==> src/rtl/bnn_window_conv.sv <==
// Binary convolution over 5-tap windows: sign-binarize, XNOR with per-filter weights,
// popcount, threshold, and gather one NUM_FILT x NUM_WIN feature map per frame.
module bnn_window_conv #(
    parameter int DW       = 16,
    parameter int TAPS     = 5,
    parameter int NUM_WIN  = 6,
    parameter int NUM_FILT = 4,
    parameter int CW       = 3
) (
    input  logic                       clk,
    input  logic                       rst_n,
    input  logic                       win_valid,
    input  logic [TAPS*DW-1:0]         win_data,
    output logic                       win_ready,
    input  logic                       frame_clr,
    input  logic [NUM_FILT*TAPS-1:0]   weights,
    input  logic [NUM_FILT*CW-1:0]     thresh,
    output logic [NUM_FILT*NUM_WIN-1:0] feat,
    output logic                       out_valid,
    input  logic                       out_ready,
    output logic [2:0]                 win_idx
);

    localparam int FW = NUM_FILT * NUM_WIN;
    localparam logic [2:0] LAST_IDX = 3'(NUM_WIN - 1);

    logic [FW-1:0]       acc_r;
    logic [FW-1:0]       feat_r;
    logic                out_valid_r;
    logic [2:0]          win_idx_r;

    logic [TAPS-1:0]     tap_bit_s;
    logic [NUM_FILT-1:0] col_bit_s;
    logic [FW-1:0]       merged_s;
    logic [FW-1:0]       acc_next_s;
    logic [FW-1:0]       feat_next_s;
    logic                out_valid_next_s;
    logic [2:0]          win_idx_next_s;
    logic                win_ready_s;
    logic                accept_s;
    logic                last_s;
    logic                unused_mag_s;

    function automatic logic [CW-1:0] popcount(input logic [TAPS-1:0] v);
        logic [CW-1:0] sum;
        sum = {CW{1'b0}};
        for (int k = 0; k < TAPS; k++) begin
            sum = sum + {{(CW-1){1'b0}}, v[k]};
        end
        return sum;
    endfunction

    // Only the sign bit of each sample reaches the datapath.
    assign unused_mag_s = ^win_data;

    // Binarize taps and produce one feature bit per filter for the presented window.
    always_comb begin
        logic [TAPS-1:0] match_v;
        logic [CW-1:0]   pop_v;
        tap_bit_s = {TAPS{1'b0}};
        col_bit_s = {NUM_FILT{1'b0}};
        match_v   = {TAPS{1'b0}};
        pop_v     = {CW{1'b0}};
        for (int k = 0; k < TAPS; k++) begin
            tap_bit_s[k] = ~win_data[k*DW+DW-1];
        end
        for (int f = 0; f < NUM_FILT; f++) begin
            match_v      = ~(tap_bit_s ^ weights[f*TAPS +: TAPS]);
            pop_v        = popcount(match_v);
            col_bit_s[f] = (pop_v >= thresh[f*CW +: CW]);
        end
    end

    // Handshake qualifiers; only the frame-completing window can stall.
    always_comb begin
        last_s      = (win_idx_r == LAST_IDX);
        win_ready_s = !(last_s && out_valid_r && !out_ready);
        accept_s    = win_valid && win_ready_s;
    end

    // Accumulator with the current column inserted at win_idx.
    always_comb begin
        merged_s = acc_r;
        for (int f = 0; f < NUM_FILT; f++) begin
            for (int w = 0; w < NUM_WIN; w++) begin
                merged_s[f*NUM_WIN+w] = (win_idx_r == 3'(w)) ? col_bit_s[f]
                                                              : acc_r[f*NUM_WIN+w];
            end
        end
    end

    // Next-state: frame_clr beats accept; a completing accept reloads feat without a bubble.
    always_comb begin
        acc_next_s       = acc_r;
        feat_next_s      = feat_r;
        win_idx_next_s   = win_idx_r;
        out_valid_next_s = out_valid_r;
        if (out_valid_r && out_ready) begin
            out_valid_next_s = 1'b0;
        end else begin
            out_valid_next_s = out_valid_r;
        end
        if (frame_clr) begin
            acc_next_s     = {FW{1'b0}};
            win_idx_next_s = 3'd0;
        end else if (accept_s) begin
            if (last_s) begin
                feat_next_s      = merged_s;
                out_valid_next_s = 1'b1;
                acc_next_s       = {FW{1'b0}};
                win_idx_next_s   = 3'd0;
            end else begin
                acc_next_s     = merged_s;
                win_idx_next_s = win_idx_r + 3'd1;
            end
        end else begin
            acc_next_s     = acc_r;
            win_idx_next_s = win_idx_r;
        end
    end

    // State registers.
    always_ff @(posedge clk or negedge rst_n) begin
        if (!rst_n) begin
            acc_r       <= {FW{1'b0}};
            feat_r      <= {FW{1'b0}};
            out_valid_r <= 1'b0;
            win_idx_r   <= 3'd0;
        end else begin
            acc_r       <= acc_next_s;
            feat_r      <= feat_next_s;
            out_valid_r <= out_valid_next_s;
            win_idx_r   <= win_idx_next_s;
        end
    end

    assign win_ready = win_ready_s;
    assign feat      = feat_r;
    assign out_valid = out_valid_r;
    assign win_idx   = win_idx_r;

endmodule

==> config.mk <==
export PLATFORM = ihp-sg13g2
export DESIGN_NAME = bnn_window_conv
export DESIGN_NICKNAME = d
export VERILOG_FILES = /design/src/rtl/bnn_window_conv.sv
export SDC_FILE = /design/constraint.sdc
export NUM_CORES = 1
export LEC_CHECK = 0
export BUFFER_PORTS_ARGS = -buffer_cell sg13g2_buf_2
export CAP_MARGIN = 5
export CORE_MARGIN = 25
export CORE_UTILIZATION = 50
export CTS_CLUSTER_DIAMETER = 100
export DETAILED_ROUTE_END_ITERATION = 6
export PLACE_DENSITY_LB_ADDON = 0.12
export RECOVER_POWER = 100
export SETUP_SLACK_MARGIN = 0.05
export SYNTH_ARGS = -nofsm -noshare
export SYNTH_HDL_FRONTEND = slang
export SYNTH_SLANG_ARGS = --single-unit
==> constraint.sdc <==
create_clock -name clk -period 3.2 [get_ports clk]
set_clock_uncertainty 0.1 [all_clocks]
set_input_delay 0.32 -clock clk [delete_from_list [all_inputs] [get_ports clk]]
set_output_delay 0.32 -clock clk [all_outputs]
set_load 0.01 [all_outputs]
==> flow_metrics.tcl, run 1 <==
set metrics [dict create \
    drtIter0Drc 195 \
    clk_pin_slew_ps 50 \
    grt-ovfl-total 0 \
    metal4_usage_pct 0 \
    cts_max_path_buffers 2 \
    synthToLayoutAreaGrowth_pct 13.3 \
    synth_cell_types 28 \
    synthCells 371 \
    slew_headroom_pct 82.4 \
    cts_root_buf "buf_4" \
    worstPathMaxFanout 8 \
    drv_fanout 0 \
    row_count 27 \
    status "finished, final reports clean" \
    port_buffers 70 \
    grt-busiest-layer "Metal2" \
    cp-startpoint "win_idx[2]" \
    drive_above_1_share_pct 10.4 \
    htreeDepth 3 \
    cp.required_ps 3200 \
    synthesis.area_sq_mm 0.00546 \
    synth_seq_area_share_pct 43.1 \
    synth_top_area_cell "dfrbpq_1" \
    ys_warn_count 1 \
    numCtsBuffers 9 \
    via_count 2896 \
    max_freq_ghz 0.568 \
    track_usage_pct 6.54 \
    grt_util_metal2_pct 17.1 \
    ant_nets 0 \
    arrival_ps 1760 \
    wl_metal3_um 5010 \
    cts_resized 0 \
    holdCritPathClass "flop to flop" \
    setup_viol 0 \
    p_per_area_mw_per_mm2 202 \
    p_leak_nw 300 \
    synthesis.nets 488 \
    synth_most_common_cell "o21ai_1" \
    wl_metal2_um 5980 \
    cts_sinks 48 \
    postCtsSetupBuffers 0 \
    yosysTopAreaCellShare_pct 43.1 \
    start_kind "flop" \
    preCtsSetupSlack_ps 1350 \
    rsz0062_at_grt "false" \
    finalMaxSlewViolations 0 \
    die_x_um 154 \
    gp_congestion 0.533 \
    cap_violations 0 \
    first_global_vias 2922 \
    finalWorstSetupSlack_ps 1440 \
    drt_pass1_iterations 4 \
    metal3_usage_pct 9.92 \
    drc 0 \
    cts_hold_buffers 0 \
    synth_area_leaders "dfrbpq_1, o21ai_1, xnor2_1, nand3_1, nand2_1" \
    n_antenna_cell 0 \
    min_period_over_period_pct 55.1 \
    antenna_found_initial 0 \
    num-fill-cells 595 \
    cp_cell_sequence "nor2b_1, nand4_1, inv_1, buf_1, buf_1, buf_1, nand3_1, o21ai_1" \
    yosys-top-cells-count "o21ai_1, dfrbpq_1, nand2_1, nand3_1, nand4_1" \
    crit_top_cell "buf_1" \
    r2r_start "win_idx[2]" \
    start_util_pct 51.6 \
    grt_pass1_wl_um 17900 \
    crit_buf_inv 4 \
    tap-cell-count 0 \
    grt_start_max_net_pins 9 \
    wirelength_um 11300 \
    nNetsFinal 580 \
    fin_setup_tns_ps 0 \
    dieArea_sq_mm 0.0239 \
    fp.dieH_um 154 \
    synthFlopType "dfrbpq_1" \
    tritoncts "built" \
    metal4_length_um 275 \
    synth_seq_cells 48 \
    worstSetupEndpointType "flop" \
    core-area_sq_mm 0.0106 \
    worstSetupPathType "flop to flop" \
    via_per_inst 6.28 \
    critPathSlowestCell "dfrbpq_1" \
    hpwl_um 9220 \
    wl_per_cell_um 24.4 \
    avgSynthCellArea_sq_um 14.7 \
    layout_min_cycle_time_ps 1760 \
    pin_count 146 \
    cp_slowest_stage_delay_ps 250 \
    clock_latency_ps 230 \
    min_from "acc_r[0]" \
    worst_pin_slew_ps 442 \
    ir_drop_mv 3.04 \
    hold_viol 0 \
    crit_family "buffers and inverters" \
]
==> report_power, final <==
part           switching [mW]  total [mW]  internal, mW
clock                   0.122       0.226         0.103
combinational           0.128       0.205        0.0769
sequential            0.00749       0.821         0.814
==> path summary, 6_finish.rpt <==
kind	to	cells past startpoint	slack [ps]
min in group asynchronous	feat[22]	1	300
hold reg to reg	acc_r[0]	2	190
max in group asynchronous	acc_r[18]	4	1940
hold / removal	acc_r[0]	2	190
setup / recovery	feat[20]	8	1440
setup reg to reg	feat[20]	8	1440
==> worst reg2reg max path, stage delays in order, from the launching register on <==
cell      delay [ps]
dfrbpq_1         250
nor2b_1          250
nand4_1          190
inv_1            160
buf_1            180
buf_1            160
buf_1            180
nand3_1          120
o21ai_1           50
==> through the flow <==
step	area, sq um	hold WS (ps)	cells	utilization [%]	total power [mW]
2_1_floorplan	5460	163	371	-	0.966
3_3_place_gp	6110	172	452	57.7	1.03
3_5_place_dp	6110	176	452	57.7	1.04
4_1_cts	6240	188	461	59.0	1.26
5_1_grt	6180	195	461	58.4	1.31
6_report	6180	186	461	58.4	1.25
==> per-layer routing <==
metal	share of wire, %	vias up
Metal1	-	1524
Metal2	53	1309
Metal3	44	63
Metal4	2.4	0
Metal5	0	-
==> area by class of cell <==
cell class              instances  area (sq um)  share of cell area, %
multi-input cells             286          2810                   45.5
clock buffers                   9           131                   2.11
inverters                      22           120                   1.94
flip-flops and latches         48          2350                   38.0
repair buffers                 96           766                   12.4
==> flip-flops by register name, summed over array words and instances, names as in the netlist <==
signal     flops
feat          24
out_valid      1
acc_r         20
win_idx        3
==> placed cells by master, fill, tap and decap left out, drive strengths merged <==
cell type,n
inv,22
a21oi,18
nand3b,2
or2,3
o21ai,57
a22oi,1
and2,3
a221oi,7
dfrbpq,48
nor4,3
mux2,3
buf,105
xor2,10
nor2,22
nor2b,6
nor3,9
nand3,38
nand4,27
nand2,42
and3,2
xnor2,24
a21o,1
or3,2
nand2b,6
==> logic make-up after synthesis <==
group	synth area share, %
AND/OR/NAND/NOR	26.8
buffers and inverters	5.32
XOR/XNOR	9.05
AO/OA/AOI/OAI	14.8
flip-flops	43.1
multiplexers	0.998
Power figures use the tool's default switching activity.
==> run 2: changes to the inputs <==
- ABC_AREA: not set -> 1
- CORE_UTILIZATION: 50 -> 45
- clock period: 3.2 -> 1.45 ns (I/O delays scaled with it)
==> run 2 against run 1 <==
Compared with the run above:
- sequential cell count unchanged
- non-clock buffer count up 15
- largest power group unchanged
- critical path type unchanged
- highest routed layer unchanged
- largest cell class unchanged
- count of clock-buffer cells in the layout unchanged
- die area up 7.4%
- combinational power up 150%
- register-to-register slack worse by 1300 ps
- synthesized cell count up 7.8%
- critical endpoint is now feat[7]
- sequential power up 130%
- via count down 4.8%
- hold slack worse by 170 ps
==> flow_metrics.tcl, run 2 <==
set metrics [dict create \
    multiInputGateArea_sq_mm 0.00277 \
    first_global_vias 2924 \
    largest_register_ffs 24 \
    synthesis.nets 517 \
    tritoncts "built" \
    drt_pass1_iterations 4 \
    pin_count 146 \
    htreeDepth 3 \
    cap_violations 0 \
    p_leak_nw 349 \
    via_count 2756 \
    status "finished, final reports clean" \
    cts_max_path_buffers 2 \
    n_antenna_cell 0 \
    clk_pin_slew_ps 50 \
    yosys-top-cells-count "nand2_1, nand3_1, dfrbpq_1, inv_1, nand2b_1" \
    fp.dieH_um 160 \
    grt_start_max_net_pins 9 \
    worstPathMaxFanout 7 \
    setup_viol 0 \
    synthToLayoutAreaGrowth_pct 17.1 \
    fin_total_pwr_mw 2.90 \
    cts_root_buf "buf_4" \
    arrival_ps 1310 \
    synth_cell_types 19 \
    clock_latency_ps 230 \
    postLayoutCellArea_sq_mm 0.00638 \
    port_buffers 70 \
    synth_area_leaders "dfrbpq_1, nand2_1, nand3_1, xnor2_1, nand2_2" \
    synth_top_area_cell "dfrbpq_1" \
    ir_drop_mv 5.05 \
    cp.required_ps 1470 \
    wirelength_um 11800 \
    fin_setup_tns_ps 0 \
    rsz0062_at_grt "false" \
    finalMaxSlewViolations 0 \
    row_count 28 \
    hpwl_um 9650 \
    regArea_sq_mm 0.00235 \
    max_freq_ghz 0.772 \
    holdCritPathClass "input pin to flop" \
    p_per_area_mw_per_mm2 455 \
    core-area_sq_mm 0.0116 \
    synth_seq_cells 48 \
    synthFlopType "dfrbpq_1" \
    start_kind "flop" \
    worstSetupEndpointType "flop" \
    avgSynthCellArea_sq_um 13.6 \
    fin_cells 509 \
    drive_above_1_share_pct 16.3 \
    tap-cell-count 0 \
    layout_min_cycle_time_ps 1300 \
    grt-ovfl-total 0 \
    wl_per_cell_um 23.1 \
    synth_most_common_cell "nand2_1" \
    synth_seq_area_share_pct 43.1 \
    ys_warn_count 1 \
    synthesis.area_sq_mm 0.00545 \
    place_area_sq_mm 0.00626 \
    dieArea_sq_mm 0.0256 \
    worstSetupPathType "flop to flop" \
    start_util_pct 47.1 \
    die_x_um 160 \
    min_period_over_period_pct 89.4 \
    antenna_found_initial 0 \
    final_common_cell "nand2_1" \
    dp.cells 497 \
    gp_congestion 0.503 \
    numCtsBuffers 9 \
    num-fill-cells 683 \
    track_usage_pct 6.39 \
    hold_viol 0 \
    drc 0 \
    ant_nets 0 \
    layout_common_cells "nand2_1, buf_1, nand3_1" \
    grt_pass1_wl_um 18600 \
    yosysTopAreaCellShare_pct 43.1 \
    drtIter0Drc 179 \
    slew_headroom_pct 90.6 \
    via_per_inst 5.41 \
    synthCells 400 \
    drv_fanout 0 \
    cts_sinks 48 \
    worst_pin_slew_ps 235 \
    nNetsFinal 628 \
]
==> run 2: changes by cell type in the layout (fill, tap and decap cells not counted), moves of 13 or more <==
| cell | previous run | this run |
|---|---|---|
| nand4_1 | 27 | 4 |
| nand2_2 | 0 | 17 |
| nand2b_1 | 6 | 21 |
| nor2_1 | 21 | 8 |
| o21ai_1 | 57 | 12 |
| nand3_1 | 38 | 58 |
| nand2_1 | 42 | 135 |
==> run 2: worst paths after layout <==
check	slack [ps]	endpoint	startpoint	cells after the start
setup / recovery	150	feat[7]	win_idx[0]	9
hold / removal	10	out_valid	out_ready	3
setup reg to reg	150	feat[7]	win_idx[0]	9
hold reg to reg	190	feat[21]	feat[21]	2
max in group asynchronous	610	feat[19]	rst_n	3
min in group asynchronous	190	feat[6]	rst_n	2
==> run 2: what timing repair did <==
action,in CTS,in global routing
cloned,0,0
setup buffers,0,3
pin swaps,0,0
gates resized for setup,1,7
setup endpoints to repair,11,42
hold buffers,0,0
==> run 2: cell families after synthesis <==
logic type / synth area share [%]
buffers and inverters: 6.23
XOR/XNOR: 7.46
flip-flops: 43.1
AND/OR/NAND/NOR: 39.7
AO/OA/AOI/OAI: 3.50
==> run 2: cell type report <==
class                   instances  share of cell area, %
clock buffers                   9                   2.05
flip-flops and latches         48                   36.8
multi-input cells             309                   43.4
inverters                      32                   2.76
repair buffers                111                   15.0
==> run 2: power by group <==
group          total (mW)  switching [mW]  internal [mW]
registers            1.89          0.0185           1.87
logic               0.505           0.292          0.213
clock network       0.508           0.280          0.228
total                2.90           0.590           2.31
==> run 2: through the flow <==
step | hold slack, ps | utilization (%) | setup WS [ps]
2_1_floorplan | 142 | - | 181
3_3_place_gp | 178 | 54.1 | -119
3_5_place_dp | 182 | 54.1 | -134
4_1_cts | 1.89 | 55.3 | 48.0
5_1_grt | 2.52 | 55.1 | 27.7
6_report | 13.4 | 55.1 | 154
==> run 2: worst max-delay path, cell delays in order (launching register included) <==
cell and delay (ps):
dfrbpq_1 190, inv_1 90, nor3_2 70, nand2_1 60
nand2_2 90, nor3_2 130, buf_4 160, buf_2 120
nand3_1 110, nand2_1 50
==> run 2: layer usage <==
| layer | share of wire (%) | global-route usage, % | routed length [um] |
|---|---|---|---|
| Metal4 | 1.1 | 0 | 135 |
| Metal2 | 56 | 16.1 | 6590 |
| Metal3 | 43 | 10.1 | 5050 |
| Metal5 | 0 | 0 | 0 |
==> run 3: changes to the inputs <==
- CORE_UTILIZATION: 45 -> 49
- clock period: 1.45 -> 1.2 ns (I/O delays scaled with it)
==> run 3 against run 2 <==
Compared with the run above:
- fmax increased by 13%
- largest cell class unchanged
- count of clock-buffer cells in the layout increased by 7
- sequential power increased by 21%
- largest power group unchanged
- first-iteration DRC count decreased by 0.56%
- setup slack got worse by 100 ps
- critical path type unchanged
- clock power increased by 39%
- critical path depth decreased by 1
==> flow_metrics.tcl, run 3 (same netlist as run 2, synthesis figures left out) <==
set metrics [dict create \
    track_usage_pct 7.13 \
    gp_congestion 0.492 \
    via_per_inst 5.36 \
    wl_per_cell_um 22.6 \
    worstSetupEndpointType "flop" \
    cts_max_path_buffers 2 \
    first_global_vias 3033 \
    synthToLayoutAreaGrowth_pct 32.5 \
    grt-ovfl-total 0 \
    layout_common_cells "nand2_1, buf_1, nand3_1" \
    setup_viol 0 \
    clk_pin_slew_ps 50 \
    holdPathEnd "win_idx[0]" \
    preCtsSetupSlack_ps -251 \
    place_area_sq_mm 0.00651 \
    postLayoutCellArea_sq_mm 0.00722 \
    drtIter0Drc 178 \
    ir_drop_mv 7.65 \
    nNetsFinal 659 \
    tap-cell-count 0 \
    worst_pin_slew_ps 243 \
    num-fill-cells 567 \
    ant_nets 0 \
    grt_start_max_net_pins 9 \
    p_sw_share_pct 21.1 \
    numCtsBuffers 9 \
    finalWorstSetupSlack_ps 50.4 \
    htreeDepth 3 \
    worstPathMaxFanout 3 \
    cp.required_ps 1220 \
    power.internal_mw 2.93 \
    pwr-share-seq_pct 61.7 \
    worstSetupPathType "flop to flop" \
    layout_min_cycle_time_ps 1150 \
    tritoncts "built" \
    r2r_slack_ps 50 \
    drive_above_1_share_pct 27.1 \
    min_path_cells 4 \
    holdCritPathClass "input pin to flop" \
    r2r_start "win_idx[0]" \
    power.share.clock_pct 19.0 \
    status "finished, final reports clean" \
    cap_violations 0 \
    die_x_um 155 \
    largest_register_ffs 24 \
    grt_pass1_wl_um 19100 \
    core-area_sq_mm 0.0107 \
    finalHoldWorstSlack_ps 64.4 \
    dieArea_sq_mm 0.0242 \
    p_comb_share_pct 19.3 \
    fin_total_pwr_mw 3.71 \
    via_count 2931 \
    wl_metal3_um 4850 \
    drc 0 \
    antenna_found_initial 0 \
    cts_sinks 48 \
    r2r-end "feat[20]" \
    p_leak_nw 259 \
    fp.dieH_um 155 \
    min_from "frame_clr" \
    rsz0062_at_grt "true" \
    start_kind "flop" \
    slew_headroom_pct 90.3 \
    start_util_pct 51.0 \
    drt_pass1_iterations 4 \
    pin_count 146 \
    wirelength_um 12300 \
    min_period_over_period_pct 95.8 \
    arrival_ps 1170 \
    drv_fanout 0 \
    hold_viol 0 \
    r2r_cells 8 \
    max_freq_ghz 0.870 \
    power_switching_mw 0.782 \
    wl_metal2_um 7270 \
    regArea_sq_mm 0.00236 \
    final_common_cell "nand2_1" \
    multiInputGateArea_sq_mm 0.00291 \
    row_count 27 \
    finalMaxSlewViolations 0 \
    p_per_area_mw_per_mm2 514 \
    hpwl_um 9870 \
    clock_latency_ps 240 \
    metal4_length_um 226 \
    cts_root_buf "buf_4" \
    port_buffers 70 \
    n_antenna_cell 0 \
]
## run 3: changes by cell type in the layout (fill, tap and decap cells not counted), moves of 4 or more
cell / delta
buf_16: +4
a21oi_2: +6
nor2_2: +4
inv_2: +6
buf_8: +12
nand2_1: -18
buf_2: +5
inv_1: -9
buf_1: +14
a21oi_1: -6
nand2_2: +18
nor2_1: -4
## run 3: worst max-delay path, stage by stage, from the launching register on
cell and delay [ps]:
dfrbpq_2 200, inv_4 30, nor3_2 140, inv_2 60
nor3_2 140, buf_2 140, buf_2 90, nand3_1 100
nand2_1 40
## run 3: repair_timing
action | 4_1_cts | 5_1_grt
hold buffers | 2 | 0
gates resized for setup | 20 | 61
setup endpoints to repair | 44 | 47
pin swaps | 7 | 36
setup buffers | 3 | 4
hold endpoints to repair | 2 | 0
## run 3: worst max path at each step
stage	cells after the start	to	slack, ps	from
6_report	8	feat[20]	50	win_idx[0]
5_1_grt	8	feat[20]	-20	win_idx[0]
4_1_cts	8	feat[20]	40	win_idx[2]
3_5_place_dp	10	acc_r[15]	-250	win_data[31]
3_3_place_gp	12	acc_r[6]	-200	win_data[31]
2_1_floorplan	12	feat[18]	40	win_data[15]
## run 3: metal layers
metal,up-vias,global-route usage (%),part of all wire [%]
Metal1,1599,-,-
Metal2,1297,18.6,59
Metal3,35,10.7,39
Metal4,0,0.171,1.8
Metal5,-,0,0
## run 3: power groups by stage
stage | Sequential [mW] | Combinational, mW | Clock [mW]
after floorplan | 2.32 | 0.361 | 0
after global placement | 2.31 | 0.623 | 0
after CTS | 2.28 | 0.665 | 0.721
after detailed placement | 2.31 | 0.641 | 0
after global routing | 2.29 | 0.799 | 0.782
final | 2.29 | 0.717 | 0.705
## run 3: metrics by stage
| step | cells | setup TNS [ps] | utilization, % |
|---|---|---|---|
| 3_3_place_gp | 522 | -6960 | 61.0 |
| 2_1_floorplan | 400 | 0 | - |
| 3_5_place_dp | 522 | -8700 | 61.0 |
| 5_1_grt | 547 | -110 | 67.6 |
| 4_1_cts | 543 | 0 | 64.2 |
| 6_report | 547 | 0 | 67.6 |
## run 3: area by class of cell
class | instances | share of cell area (%)
multi-input combinational | 309 | 40.3
sequential | 48 | 32.6
timing repair buffer | 142 | 21.7
inverter | 32 | 2.92
clock buffer | 16 | 2.51
